==> src/rtl/lz77_match_finder.sv <==
// lz77_match_finder
// Serial greedy LZ77 match finder. Pulls bytes from the upstream input buffer
// one at a time, keeps them in a small lookahead buffer and a sliding
// dictionary window, and emits one (offset, length, next_char) token per step.
//
// Ports:
//   clk, rst          clock, asynchronous active-high reset
//   start, num_bytes  stream start pulse and stream length (sampled on start)
//   data_in, load     byte from input buffer, one-cycle request for next byte
//   tok_valid/ready   token handshake towards the token packer
//   tok_offset        match distance 1..WIN, 0 for a literal
//   tok_len           match length 0..LA-1
//   tok_char          byte following the match
//   done              one-cycle pulse once the stream is fully tokenised
module lz77_match_finder #(
    parameter int WIN   = 8,
    parameter int LA    = 4,
    parameter int OFF_W = 4,
    parameter int LEN_W = 2
) (
    input  logic             clk,
    input  logic             rst,
    input  logic             start,
    input  logic [4:0]       num_bytes,
    input  logic [7:0]       data_in,
    output logic             load,
    output logic             tok_valid,
    input  logic             tok_ready,
    output logic [OFF_W-1:0] tok_offset,
    output logic [LEN_W-1:0] tok_len,
    output logic [7:0]       tok_char,
    output logic             done
);
    localparam int WI_W = $clog2(WIN);
    localparam int LI_W = $clog2(LA);

    typedef enum logic [2:0] {
        S_IDLE, S_FILL_REQ, S_FILL_CAP, S_SEARCH, S_EMIT, S_SHIFT, S_DONE
    } state_t;

    state_t           state_q, state_d;
    logic [4:0]       num_q, num_d;
    logic [4:0]       consumed_q, consumed_d;
    logic [4:0]       la_cnt_q, la_cnt_d;
    logic [4:0]       win_cnt_q, win_cnt_d;
    logic [4:0]       cur_off_q, cur_off_d;
    logic [4:0]       cur_l_q, cur_l_d;
    logic [4:0]       best_off_q, best_off_d;
    logic [4:0]       best_len_q, best_len_d;
    logic [4:0]       shift_cnt_q, shift_cnt_d;
    logic [7:0]       win_q [WIN];
    logic [7:0]       win_d [WIN];
    logic [7:0]       la_q [LA];
    logic [7:0]       la_d [LA];
    logic             load_q, load_d;
    logic             tok_valid_q, tok_valid_d;
    logic [OFF_W-1:0] tok_offset_q, tok_offset_d;
    logic [LEN_W-1:0] tok_len_q, tok_len_d;
    logic [7:0]       tok_char_q, tok_char_d;
    logic             done_q, done_d;

    // search datapath temporaries
    logic [WI_W-1:0]  src_idx_w_s;
    logic [LI_W-1:0]  src_idx_l_s;
    logic [7:0]       src_byte_s;
    logic [7:0]       tgt_byte_s;
    logic             match_s;
    logic             stop_s;
    logic [4:0]       match_len_s;
    logic [4:0]       nb_len_s;
    logic [4:0]       nb_off_s;

    // next-state and datapath logic for the whole FSM
    always_comb begin
        state_d      = state_q;
        num_d        = num_q;
        consumed_d   = consumed_q;
        la_cnt_d     = la_cnt_q;
        win_cnt_d    = win_cnt_q;
        cur_off_d    = cur_off_q;
        cur_l_d      = cur_l_q;
        best_off_d   = best_off_q;
        best_len_d   = best_len_q;
        shift_cnt_d  = shift_cnt_q;
        win_d        = win_q;
        la_d         = la_q;
        tok_valid_d  = tok_valid_q;
        tok_offset_d = tok_offset_q;
        tok_len_d    = tok_len_q;
        tok_char_d   = tok_char_q;
        done_d       = 1'b0;

        // Source byte: inside the window while l<o, else it runs into the
        // lookahead itself, which is what allows overlapping matches.
        src_idx_w_s = WI_W'(win_cnt_q - cur_off_q + cur_l_q);
        src_idx_l_s = LI_W'(cur_l_q - cur_off_q);
        src_byte_s  = (cur_l_q < cur_off_q) ? win_q[src_idx_w_s] : la_q[src_idx_l_s];
        tgt_byte_s  = la_q[LI_W'(cur_l_q)];
        match_s     = (src_byte_s == tgt_byte_s);
        match_len_s = match_s ? 5'(cur_l_q + 5'd1) : cur_l_q;
        // Length is capped at la_cnt-1 so tok_char always has a byte.
        stop_s      = !match_s || (5'(cur_l_q + 5'd1) == 5'(la_cnt_q - 5'd1));
        // Strictly longer wins; offsets ascend so ties keep the nearer one.
        nb_len_s    = (match_len_s > best_len_q) ? match_len_s : best_len_q;
        nb_off_s    = (match_len_s > best_len_q) ? cur_off_q : best_off_q;

        case (state_q)
            S_IDLE: begin
                if (start) begin
                    num_d     = num_bytes;
                    win_cnt_d = 5'd0;
                    if (num_bytes == 5'd0) begin
                        done_d  = 1'b1;
                        state_d = S_DONE;
                    end else begin
                        la_d[0]    = data_in;
                        la_cnt_d   = 5'd1;
                        consumed_d = 5'd1;
                        state_d    = S_FILL_REQ;
                    end
                end else begin
                    state_d = S_IDLE;
                end
            end
            S_FILL_REQ: begin
                if ((la_cnt_q < 5'(LA)) && (consumed_q < num_q)) begin
                    state_d = S_FILL_CAP;
                end else if (la_cnt_q == 5'd0) begin
                    done_d  = 1'b1;
                    state_d = S_DONE;
                end else if ((win_cnt_q == 5'd0) || (la_cnt_q == 5'd1)) begin
                    // nothing to search: emit a literal straight away
                    best_len_d   = 5'd0;
                    best_off_d   = 5'd0;
                    tok_valid_d  = 1'b1;
                    tok_offset_d = {OFF_W{1'b0}};
                    tok_len_d    = {LEN_W{1'b0}};
                    tok_char_d   = la_q[0];
                    state_d      = S_EMIT;
                end else begin
                    cur_off_d  = 5'd1;
                    cur_l_d    = 5'd0;
                    best_len_d = 5'd0;
                    best_off_d = 5'd0;
                    state_d    = S_SEARCH;
                end
            end
            S_FILL_CAP: begin
                la_d[LI_W'(la_cnt_q)] = data_in;
                la_cnt_d   = 5'(la_cnt_q + 5'd1);
                consumed_d = 5'(consumed_q + 5'd1);
                state_d    = S_FILL_REQ;
            end
            S_SEARCH: begin
                best_len_d = nb_len_s;
                best_off_d = nb_off_s;
                if (stop_s) begin
                    if (cur_off_q == win_cnt_q) begin
                        tok_valid_d  = 1'b1;
                        tok_offset_d = (nb_len_s == 5'd0) ? {OFF_W{1'b0}} : OFF_W'(nb_off_s);
                        tok_len_d    = LEN_W'(nb_len_s);
                        tok_char_d   = la_q[LI_W'(nb_len_s)];
                        state_d      = S_EMIT;
                    end else begin
                        cur_off_d = 5'(cur_off_q + 5'd1);
                        cur_l_d   = 5'd0;
                    end
                end else begin
                    cur_l_d = 5'(cur_l_q + 5'd1);
                end
            end
            S_EMIT: begin
                if (tok_ready) begin
                    tok_valid_d  = 1'b0;
                    tok_offset_d = {OFF_W{1'b0}};
                    tok_len_d    = {LEN_W{1'b0}};
                    tok_char_d   = 8'd0;
                    shift_cnt_d  = 5'(best_len_q + 5'd1);
                    state_d      = S_SHIFT;
                end else begin
                    state_d = S_EMIT;
                end
            end
            S_SHIFT: begin
                // lookahead head moves to the window tail; oldest byte drops when full
                if (win_cnt_q == 5'(WIN)) begin
                    for (int i = 0; i < WIN - 1; i++) begin
                        win_d[i] = win_q[i + 1];
                    end
                    win_d[WIN-1] = la_q[0];
                end else begin
                    win_d[WI_W'(win_cnt_q)] = la_q[0];
                    win_cnt_d = 5'(win_cnt_q + 5'd1);
                end
                for (int i = 0; i < LA - 1; i++) begin
                    la_d[i] = la_q[i + 1];
                end
                la_d[LA-1]  = 8'd0;
                la_cnt_d    = 5'(la_cnt_q - 5'd1);
                shift_cnt_d = 5'(shift_cnt_q - 5'd1);
                if (shift_cnt_q == 5'd1) begin
                    state_d = S_FILL_REQ;
                end else begin
                    state_d = S_SHIFT;
                end
            end
            S_DONE: begin
                state_d = S_IDLE;
            end
            default: begin
                state_d = S_IDLE;
            end
        endcase

        // load is registered, so it is decided on entry to FILL_REQ
        load_d = (state_d == S_FILL_REQ) && (la_cnt_d < 5'(LA)) && (consumed_d < num_d);
    end

    // state register with asynchronous reset
    always_ff @(posedge clk or posedge rst) begin
        if (rst) begin
            state_q      <= S_IDLE;
            num_q        <= 5'd0;
            consumed_q   <= 5'd0;
            la_cnt_q     <= 5'd0;
            win_cnt_q    <= 5'd0;
            cur_off_q    <= 5'd0;
            cur_l_q      <= 5'd0;
            best_off_q   <= 5'd0;
            best_len_q   <= 5'd0;
            shift_cnt_q  <= 5'd0;
            for (int i = 0; i < WIN; i++) begin
                win_q[i] <= 8'd0;
            end
            for (int i = 0; i < LA; i++) begin
                la_q[i] <= 8'd0;
            end
            load_q       <= 1'b0;
            tok_valid_q  <= 1'b0;
            tok_offset_q <= {OFF_W{1'b0}};
            tok_len_q    <= {LEN_W{1'b0}};
            tok_char_q   <= 8'd0;
            done_q       <= 1'b0;
        end else begin
            state_q      <= state_d;
            num_q        <= num_d;
            consumed_q   <= consumed_d;
            la_cnt_q     <= la_cnt_d;
            win_cnt_q    <= win_cnt_d;
            cur_off_q    <= cur_off_d;
            cur_l_q      <= cur_l_d;
            best_off_q   <= best_off_d;
            best_len_q   <= best_len_d;
            shift_cnt_q  <= shift_cnt_d;
            win_q        <= win_d;
            la_q         <= la_d;
            load_q       <= load_d;
            tok_valid_q  <= tok_valid_d;
            tok_offset_q <= tok_offset_d;
            tok_len_q    <= tok_len_d;
            tok_char_q   <= tok_char_d;
            done_q       <= done_d;
        end
    end

    assign load       = load_q;
    assign tok_valid  = tok_valid_q;
    assign tok_offset = tok_offset_q;
    assign tok_len    = tok_len_q;
    assign tok_char   = tok_char_q;
    assign done       = done_q;

endmodule

==> config.mk <==
export PLATFORM = asap7
export DESIGN_NAME = lz77_match_finder
export DESIGN_NICKNAME = d
export VERILOG_FILES = /design/src/rtl/lz77_match_finder.sv
export SDC_FILE = /design/constraint.sdc
export NUM_CORES = 1
export LEC_CHECK = 0
export BUFFER_PORTS_ARGS = -buffer_cell BUFx4_ASAP7_75t_R
export CORE_ASPECT_RATIO = 0.5
export CORE_MARGIN = 0.75
export CORE_UTILIZATION = 40
export CORNER = BC
export CTS_CLUSTER_DIAMETER = 25
export CTS_CLUSTER_SIZE = 30
export DETAILED_ROUTE_END_ITERATION = 12
export GPL_TIMING_DRIVEN = 0
export PLACE_DENSITY = 0.61
export SKIP_CTS_REPAIR_TIMING = 1
export SYNTH_ARGS = -nofsm -noshare
export SYNTH_HDL_FRONTEND = slang
export SYNTH_SLANG_ARGS = --single-unit
==> constraint.sdc <==
# times in ps, capacitances in fF
create_clock -name clk -period 463 [get_ports clk]
set_input_delay 69.45 -clock clk [delete_from_list [all_inputs] [get_ports clk]]
set_output_delay 69.45 -clock clk [all_outputs]
set_load 1 [all_outputs]
==> results.py, run 1 <==
metrics = {
    "run_status": {
        "status": "finished with violations",
        "violations": "negative setup slack",
    },
    "yosys": {
        "ys_seq_area_share_pct": 35.08,
        "ys.flop_type": "DFFASRHQNx1",
        "synth_compound_gate_area_share_pct": 32.70,
        "syn_area_per_cell_um2": 0.1398,
        "synth_seq_cells": 160,
        "yosys_warnings": 1,
        "synth_adder_area_share_pct": 0.5734,
        "syn_area_um2": 172.9,
        "synthCells": 1237,
        "yosysUniqueCellTypes": 50,
        "synth-xor-area-share_pct": 3.474,
        "synthSimpleGateAreaFrac_pct": 20.86,
        "synthArstFlopShare_pct": 100.0,
        "synth_comb_area_leader": "compound AO/OA/AOI/OAI gates",
    },
    "timing": {
        "slew-limit-headroom_pct": 61.63,
        "fmax_mhz": 1915,
        "hold_violations": 0,
        "period_share_pct": 112.8,
        "fin_skew_ps": 10.14,
        "slew_viol_final": 0,
        "fin_tns_setup_ps": -1048,
        "setup-violations-final": 23,
        "period_minus_slack_ps": 522.2,
        "rsz0062_at_grt": "yes",
        "setup_slack_ps": -59.16,
        "worst_pin_slew_ps": 122.8,
    },
    "die": {
        "chipHeight_um": 16.20,
        "coreArea_um2": 428.3,
        "initial_core_util_pct": 40.37,
        "rows": 54,
        "die-area_um2": 500.6,
        "dieWidth_um": 30.90,
        "ios": 34,
    },
    "placement": {
        "dp_hpwl_um": 3540,
        "dp_cells": 1567,
        "portBuffers": 33,
        "gp_congestion": 0.5911,
    },
    "global_routing": {
        "grt_usage_pct": 11.10,
        "grt_pass1_wl_um": 6889,
        "overflow": 0,
        "grt_pass1_vias": 11900,
        "grt_max_degree": 59,
    },
    "job": {
        "max_cap_viol_count": 0,
    },
    "detailed_routing": {
        "drc_errors": 0,
        "wl_m4_um": 604,
        "drtIter0Drc": 365,
        "antenna_left": 0,
        "vias": 13810,
        "drt_wl_total_um": 4658,
        "route.m3.wl_um": 2213,
        "dr.pass1.iters": 4,
        "avgViaCountPerCell": 8.465,
        "avgRoutedWirePerCell_um": 2.856,
        "wl_m2_um": 1776,
    },
    "power": {
        "vdd_ir_drop_max_uv": 7806,
        "power_density_nw_per_um2": 23150,
        "leakage_nw": 111.7,
        "power_mw": 4.613,
    },
    "clocking": {
        "cts_root_buf": "BUFx8",
        "clk_pin_slew_ps": 12,
        "clkLatencyLatePin_ps": 66,
        "numCtsBuffers": 17,
        "h-tree-depth": 4,
        "cts_buffer_depth": 2,
        "cts_tree": "built",
        "cts_sinks": 160,
    },
    "worst_setup_path": {
        "endpoint": "tok_char[5]$_DFFE_PP0P_",
        "worst-setup-path-type": "reg -> reg",
        "crit_arrival_ps": 569,
        "crit_start": "win_cnt_q[1]$_DFFE_PP0P_",
        "cp-start-kind": "flip-flop",
        "cp-end-kind": "flip-flop",
        "regToRegSetupSlack_ps": -59,
        "crit_required_ps": 510,
        "crit_fanout": 7,
        "r2r_start": "win_cnt_q[1]$_DFFE_PP0P_",
        "r2r_cells": 20,
        "rr_endpoint": "tok_char[5]$_DFFE_PP0P_",
    },
    "cells_and_area": {
        "num_antenna_cells": 0,
        "post_layout_nonfiller_instances": 1631,
        "nets": 1500,
        "drive_gt1_share_pct": 33.65,
        "fin_util_pct": 46.53,
        "syn2layout_area_growth_pct": 15.26,
    },
    "worst_hold_path": {
        "hold_path.class": "in -> reg",
    },
}
## registers in the layout, summed over array words and instances (netlist names)
register / cells
tok_len: 2
best_len_q: 5
tok_offset: 4
win_cnt_q: 5
state_q: 3
cur_l_q: 5
win_q: 64
tok_char: 8
la_q: 32
cur_off_q: 5
la_cnt_q: 5
load: 1
consumed_q: 5
tok_valid: 1
shift_cnt_q: 5
best_off_q: 4
num_q: 5
done: 1
## worst max-delay path, stage by stage (launching register included)
cell	delay (ps)
DFFASRHQNx1	42
BUFx6f	18
INVx6	7
FAx1	28
BUFx3	23
INVx2	7
OA22x2	22
XOR2x1	22
BUFx3	17
OA211x2	26
OR4x1	27
OR5x1	34
OR3x1	31
OA31x2	21
OA33x2	28
OR5x1	43
AND4x1	22
OR3x1	24
BUFx6f	17
OAI22x1	15
AO211x2	24
## metrics by stage
stage          area, um2  hold slack (ps)  setup slack (ps)
2_1_floorplan      180.0            36.63            -40.72
6_report           199.3            26.54            -59.16
4_1_cts            195.6            19.97            -81.21
3_5_place_dp       188.0            38.31            -81.15
5_1_grt            199.3            23.37            -68.80
3_3_place_gp       187.4            37.59            -77.88
## logic make-up (layout without fill, tap and decap cells)
kind of cell | Yosys count | count (layout)
and+or+nand+nor | 380 | 381
adders and majority gates | 7 | 7
xor gates and xnor gates | 37 | 37
buffers and inverters | 196 | 294
DFF | 160 | 160
AOI/OAI and AO/OA | 456 | 456
other | 1 | 160
## cells in the mapped netlist, drive strengths merged (6+ instances only)
master / instances / area, um2
NOR2: 45 / 3.937
OR3: 51 / 4.476
XOR2: 14 / 2.260
OA211: 56 / 6.532
OAI21: 24 / 2.799
AO221: 17 / 2.479
AND3: 47 / 4.228
OA31: 11 / 2.406
AO21: 118 / 10.34
OR5: 8 / 0.9331
XNOR2: 23 / 3.747
AOI221: 7 / 1.429
AO32: 17 / 1.983
NOR3: 9 / 1.443
OR2: 11 / 0.9623
AOI21: 30 / 3.499
AND2: 70 / 6.182
BUF: 99 / 8.340
OR4: 17 / 1.735
AND4: 22 / 2.245
MAJ: 6 / 0.7873
DFFASRHQN: 160 / 60.65
INV: 97 / 4.257
OAI22: 62 / 9.040
OA21: 37 / 3.776
NAND2: 91 / 8.136
AOI211: 11 / 1.925
OA22: 50 / 7.290
## layout make-up
cell class                 count  area, um2
buffer                        99      8.573
clock inverter                12      1.575
multi-input combinational    881      100.2
tie                          160      6.998
fill                        2145      229.0
clock buffer                  20      6.007
timing repair buffer          66      6.955
sequential                   160      60.65
tap                          136      3.966
inverter                      97      4.389
## power by group
| part | leakage, nW | switching (mW) | internal (mW) |
|---|---|---|---|
| logic | 87.5 | 1.57 | 1.46 |
| registers | 17.3 | 0.220 | 0.716 |
| clock network | 6.95 | 0.257 | 0.394 |
## how the worst min path moves through the flow
stage                                    from                         to  slack (ps)  cells after the start
floorplan           best_off_q[0]$_DFFE_PP0P_  best_off_q[0]$_DFFE_PP0P_          37                      1
global placement    best_off_q[1]$_DFFE_PP0P_  best_off_q[1]$_DFFE_PP0P_          38                      1
detailed placement  best_off_q[1]$_DFFE_PP0P_  best_off_q[1]$_DFFE_PP0P_          38                      1
CTS                              num_bytes[0]         num_q[0]$_DFF_PP0_          20                      2
global route                     num_bytes[2]         num_q[2]$_DFF_PP0_          23                      2
finish                             data_in[7]       la_q[31]$_DFFE_PP0P_          27                      2
## per-layer routing
metal	track usage (%)	share of wire, %
M2	27.11	38
M5	1.668	1.4
M4	3.908	13
M7	0	0
M3	21.51	48
M6	0	0
## cells in the final DEF, fill, tap and decap left out, drive strengths merged, types with 30 or more instances in the layout
| cell type | n |
|---|---|
| NAND2 | 92 |
| AND3 | 47 |
| BUF | 185 |
| DFFASRHQN | 160 |
| TIEHI | 160 |
| OAI22 | 62 |
| OA211 | 56 |
| OR3 | 51 |
| OA21 | 37 |
| OA22 | 50 |
| AOI21 | 30 |
| INV | 107 |
| AND2 | 70 |
| AO21 | 118 |
| NOR2 | 45 |
No activity file was read; power rests on OpenSTA's default activity.
==> inputs of run 2 (changes only) <==
CORE_ASPECT_RATIO = 0.9   (was 0.5)
SKIP_LAST_GASP = 1   (was unset)
==> run 2 against run 1 <==
The flow still finishes with violations (negative setup slack). Sequential power down 1%. Maximum frequency decreased by 1.1%. Clock power is essentially flat. Power fell by 0.85%. Clock-buffer cell count stayed put. Final cell count up 0.43%. Routed wire length shrank 0.62%. Via count decreased by 0.59%. Setup slack worse by 5.9 ps. Largest cell class unchanged.
==> results.py, run 2 (same netlist as run 1, synthesis figures left out) <==
metrics = {
    "run_status": {
        "status": "finished with violations",
        "violations": "negative setup slack",
    },
    "detailed_routing": {
        "drtIter0Drc": 368,
        "avgViaCountPerCell": 8.379,
        "drc_errors": 0,
        "avgRoutedWirePerCell_um": 2.826,
        "dr.pass1.iters": 4,
        "vias": 13720,
        "drt_wl_total_um": 4629,
        "antenna_left": 0,
    },
    "global_routing": {
        "overflow": 0,
        "grt_pass1_wl_um": 6829,
        "grt_pass1_vias": 11590,
        "grt_usage_pct": 11.07,
        "grt_max_degree": 54,
    },
    "worst_setup_path": {
        "critPathSlowestCell": "DFFASRHQNx1",
        "crit_arrival_ps": 573,
        "crit_required_ps": 508,
        "cp-end-kind": "flip-flop",
        "path_cells": "BUFx6f > INVx6 > FAx1 > BUFx3 > OR3x2 > BUFx6f > AND4x1 > OA211x2 > OR4x1 > OR5x1 > OR3x2 > OR3x1 > AO33x2 > AND5x2 > OR4x1 > BUFx6f > BUFx12f > AND3x1 > AOI211x1 > OA31x2",
        "cp.buffers_inverters": 6,
        "critical-path-top-delay-family": "simple AND/OR/NAND/NOR gates",
        "worst_path_most_repeated_cell": "BUFx6f",
        "cp-start-kind": "flip-flop",
        "critPathMaxStageDelay_ps": 43,
        "worst-setup-path-type": "reg -> reg",
        "crit_fanout": 10,
    },
    "timing": {
        "fin_skew_ps": 21.67,
        "hold_violations": 0,
        "worst_pin_slew_ps": 117.9,
        "period_minus_slack_ps": 528.0,
        "setup_slack_ps": -65.05,
        "setup-violations-final": 24,
        "period_share_pct": 114.0,
        "rsz0062_at_grt": "yes",
        "fmax_mhz": 1894,
        "slew-limit-headroom_pct": 63.14,
        "fin_tns_setup_ps": -1072,
        "slew_viol_final": 0,
        "holdWs_ps": 11.92,
    },
    "clocking": {
        "clkLatencyLatePin_ps": 75,
        "h-tree-depth": 4,
        "cts_root_buf": "BUFx8",
        "clk_pin_slew_ps": 12,
        "numCtsBuffers": 17,
        "cts_tree": "built",
        "cts_sinks": 160,
        "cts_buffer_depth": 2,
    },
    "die": {
        "dieWidth_um": 23.42,
        "initial_core_util_pct": 40.67,
        "rows": 72,
        "chipHeight_um": 21.22,
        "coreArea_um2": 425.2,
        "die-area_um2": 497.0,
        "ios": 34,
    },
    "cells_and_area": {
        "syn2layout_area_growth_pct": 15.29,
        "most-common-layout-cells": "160 x DFFASRHQNx1, 160 x TIEHIx1, 116 x AO21x1",
        "top_register": "win_q",
        "drive_gt1_share_pct": 33.67,
        "nets": 1499,
        "num_antenna_cells": 0,
        "fin_util_pct": 46.89,
        "fillers": 2160,
        "largest_reg_flops": 64,
    },
    "power": {
        "vdd_ir_drop_max_uv": 9034,
        "power_mw": 4.574,
        "power_density_nw_per_um2": 22950,
        "leakage_nw": 111.6,
    },
    "worst_hold_path": {
        "hold_path.class": "in -> async",
    },
    "placement": {
        "portBuffers": 33,
        "dpl_worst_slack_ps": -83.83,
        "gp_congestion": 0.6136,
        "dp_hpwl_um": 3466,
    },
    "job": {
        "max_cap_viol_count": 0,
    },
}
run 2: path summary, 6_finish.rpt:
kind	startpoint	to	slack, ps	cells past startpoint
max	win_cnt_q[1]$_DFFE_PP0P_	tok_char[6]$_DFFE_PP0P_	-65	20
min	rst	win_q[26]$_DFFE_PP0P_	12	2
max reg2reg	win_cnt_q[1]$_DFFE_PP0P_	tok_char[6]$_DFFE_PP0P_	-65	20
min reg2reg	best_off_q[0]$_DFFE_PP0P_	best_off_q[0]$_DFFE_PP0P_	38	1
max in group asynchronous	rst	state_q[2]$_DFF_PP0_	326	4
min in group clk	data_in[0]	la_q[24]$_DFFE_PP0P_	19	2
run 2: final cells by class:
type / count / area, um2 / area share, %
Timing Repair Buffer: 64 / 6.940 / 3.482
Multi-Input combinational cell: 882 / 100.2 / 50.26
Clock buffer: 20 / 6.007 / 3.013
Clock inverter: 12 / 1.341 / 0.6729
Buffer: 99 / 8.631 / 4.330
Tap cell: 144 / 4.199 / 2.106
Tie cell: 160 / 6.998 / 3.511
Sequential cell: 160 / 60.65 / 30.43
Inverter: 97 / 4.389 / 2.202
run 2: power by group:
part	total [mW]	switching (mW)	internal, mW	leakage (nW)
Combinational	2.99	1.55	1.44	87.4
Sequential	0.927	0.211	0.716	17.3
Clock	0.654	0.257	0.397	6.93
run 2: metrics by stage:
step | area (um2) | instances
2_1_floorplan | 180.0 | 1396
3_3_place_gp | 187.6 | 1573
3_5_place_dp | 188.6 | 1576
4_1_cts | 195.9 | 1608
5_1_grt | 199.3 | 1638
6_report | 199.3 | 1638
run 2: layer usage:
layer | up-vias | wire length [um] | global-route usage (%)
M2 | 7898 | 1894 | 28.27
M3 | 939 | 2166 | 20.83
M6 | 0 | 0 | 0
M1 | 4825 | - | -
M7 | - | 0 | 0
M4 | 62 | 498 | 3.321
M5 | 0 | 68 | 1.857
==> inputs of run 3 (changes only) <==
MAX_ROUTING_LAYER = M5   (was unset)
PLACE_DENSITY = 0.65   (was 0.61)
SLEW_MARGIN = 20   (was unset)
==> run 3 against run 2 <==
Clock power fell by 2%. Die area did not move. The run still ends with negative setup slack unresolved. Utilization fell by 0.10 points. Sequential share of layout area rose by 0.067 points.
==> results.py, run 3 (same netlist as run 1, synthesis figures left out) <==
metrics = {
    "run_status": {
        "status": "finished with violations",
        "violations": "negative setup slack",
    },
    "detailed_routing": {
        "vias": 13500,
        "avgRoutedWirePerCell_um": 2.764,
        "drt_wl_total_um": 4513,
        "avgViaCountPerCell": 8.265,
        "drtIter0Drc": 498,
        "dr.pass1.iters": 4,
        "antenna_left": 0,
        "drc_errors": 0,
    },
    "clocking": {
        "cts_root_buf": "BUFx8",
        "cts_tree": "built",
        "numCtsBuffers": 17,
        "clk_pin_slew_ps": 11,
        "clkLatencyLatePin_ps": 64,
        "h-tree-depth": 4,
        "cts_buffer_depth": 2,
        "cts_sinks": 160,
    },
    "placement": {
        "dp_cells": 1577,
        "gp_congestion": 0.6955,
        "dp_hpwl_um": 3384,
        "placed_area_um2": 188.9,
        "dpl_worst_slack_ps": -82.35,
        "portBuffers": 33,
    },
    "worst_setup_path": {
        "path_cells": "BUFx6f > INVx6 > FAx1 > BUFx3 > OR3x1 > BUFx3 > AOI221x1 > OA211x2 > OR4x1 > OR5x1 > OR3x2 > OA31x2 > OA33x2 > OR5x1 > AND4x1 > OR3x1 > BUFx6f > OAI22x1 > AO211x2",
        "crit_required_ps": 508,
        "crit_start": "win_cnt_q[1]$_DFFE_PP0P_",
        "crit_arrival_ps": 568,
        "critPathSlowestCell": "OR5x1",
        "r2r_start": "win_cnt_q[1]$_DFFE_PP0P_",
        "critical-path-top-delay-family": "simple AND/OR/NAND/NOR gates",
        "worst-setup-path-type": "reg -> reg",
        "r2r_cells": 19,
        "regToRegSetupSlack_ps": -60,
        "rr_endpoint": "tok_char[5]$_DFFE_PP0P_",
        "cp-end-kind": "flip-flop",
        "crit_fanout": 10,
        "critPathMaxStageDelay_ps": 43,
        "cp.buffers_inverters": 5,
        "cp-start-kind": "flip-flop",
    },
    "die": {
        "ios": 34,
        "chipHeight_um": 21.22,
        "die-area_um2": 497.0,
        "coreArea_um2": 425.2,
        "dieWidth_um": 23.42,
        "initial_core_util_pct": 40.67,
        "rows": 72,
    },
    "timing": {
        "worst_pin_slew_ps": 110.8,
        "setup-violations-final": 23,
        "fin_skew_ps": 7.437,
        "period_minus_slack_ps": 522.8,
        "slew-limit-headroom_pct": 65.38,
        "rsz0062_at_grt": "yes",
        "fmax_mhz": 1913,
        "slew_viol_final": 0,
        "setup_slack_ps": -59.80,
        "hold_violations": 0,
        "period_share_pct": 112.9,
    },
    "power": {
        "vdd_ir_drop_max_uv": 7247,
        "leakage_nw": 110.8,
        "power_density_nw_per_um2": 22680,
    },
    "global_routing": {
        "grt_pass1_vias": 11560,
        "grt_max_degree": 46,
        "overflow": 0,
        "grt_usage_pct": 14.00,
        "grt_pass1_wl_um": 6686,
    },
    "cells_and_area": {
        "largest_reg_flops": 64,
        "drive_gt1_share_pct": 33.18,
        "post_layout_nonfiller_instances": 1633,
        "nets": 1494,
        "most-common-layout-cells": "160 x DFFASRHQNx1, 160 x TIEHIx1, 116 x AO21x1",
        "num_antenna_cells": 0,
        "fin_util_pct": 46.78,
        "final_area_um2": 198.9,
        "syn2layout_area_growth_pct": 15.03,
        "top_register": "win_q",
    },
    "job": {
        "max_cap_viol_count": 0,
    },
    "worst_hold_path": {
        "hold_path.class": "in -> async",
    },
}
==> run 3: changes by cell type in the layout (fill, tap and decap cells not counted), moves of 2 or more <==
cell,before,now
OR3x2,5,3
BUFx8,1,4
BUFx3,32,30
INVx4,3,5
AND3x2,1,3
OR3x1,46,48
INVx3,3,1
NAND2x1,87,89
BUFx12,3,0
NAND2x2,5,3
BUFx6f,17,14
==> run 3: worst max path at each step <==
stage	cells after the start	end	slack, ps
CTS	20	tok_char[5]$_DFFE_PP0P_	-86
global route	23	tok_char[5]$_DFFE_PP0P_	-71
global placement	20	tok_char[5]$_DFFE_PP0P_	-83
finish	19	tok_char[5]$_DFFE_PP0P_	-60
floorplan	20	tok_char[5]$_DFFE_PP0P_	-41
detailed placement	20	tok_char[5]$_DFFE_PP0P_	-82
==> run 3: layout make-up <==
| cell class | count | area, um2 |
|---|---|---|
| Sequential cell | 160 | 60.65 |
| Fill cell | 2079 | 226.3 |
| Buffer | 99 | 8.602 |
| Tap cell | 144 | 4.199 |
| Clock buffer | 20 | 5.832 |
| Clock inverter | 12 | 1.618 |
| Timing Repair Buffer | 60 | 6.721 |
| Inverter | 97 | 4.374 |
| Tie cell | 160 | 6.998 |
| Multi-Input combinational cell | 881 | 99.90 |
==> run 3: layer usage <==
metal,wire (um),up-vias,track usage [%],part of all wire [%]
M7,0,-,-,0
M6,0,0,-,0
M5,60,0,1.664,1.3
M4,533,74,3.429,12
M3,2127,943,20.46,47
M2,1791,7667,27.15,40
M1,-,4813,-,-
==> run 3: worst min-delay path: stages <==
cell and delay [ps]:
BUFx4 16, INVx3 5, BUFx16f 17
==> run 3: through the flow <==
stage	hold slack [ps]	power [mW]	setup TNS [ps]
finish	26.09	4.511	-966.0
CTS	14.12	4.412	-1459
floorplan	36.63	3.363	-529.8
global placement	37.64	3.751	-3589
detailed placement	38.06	3.767	-1404
global route	23.67	4.640	-1170
==> run 3: report_power, final <==
group | switching [mW] | leakage (nW) | internal [mW]
sequential | 0.210 | 17.3 | 0.716
combinational | 1.53 | 86.8 | 1.41
clock | 0.260 | 6.77 | 0.378
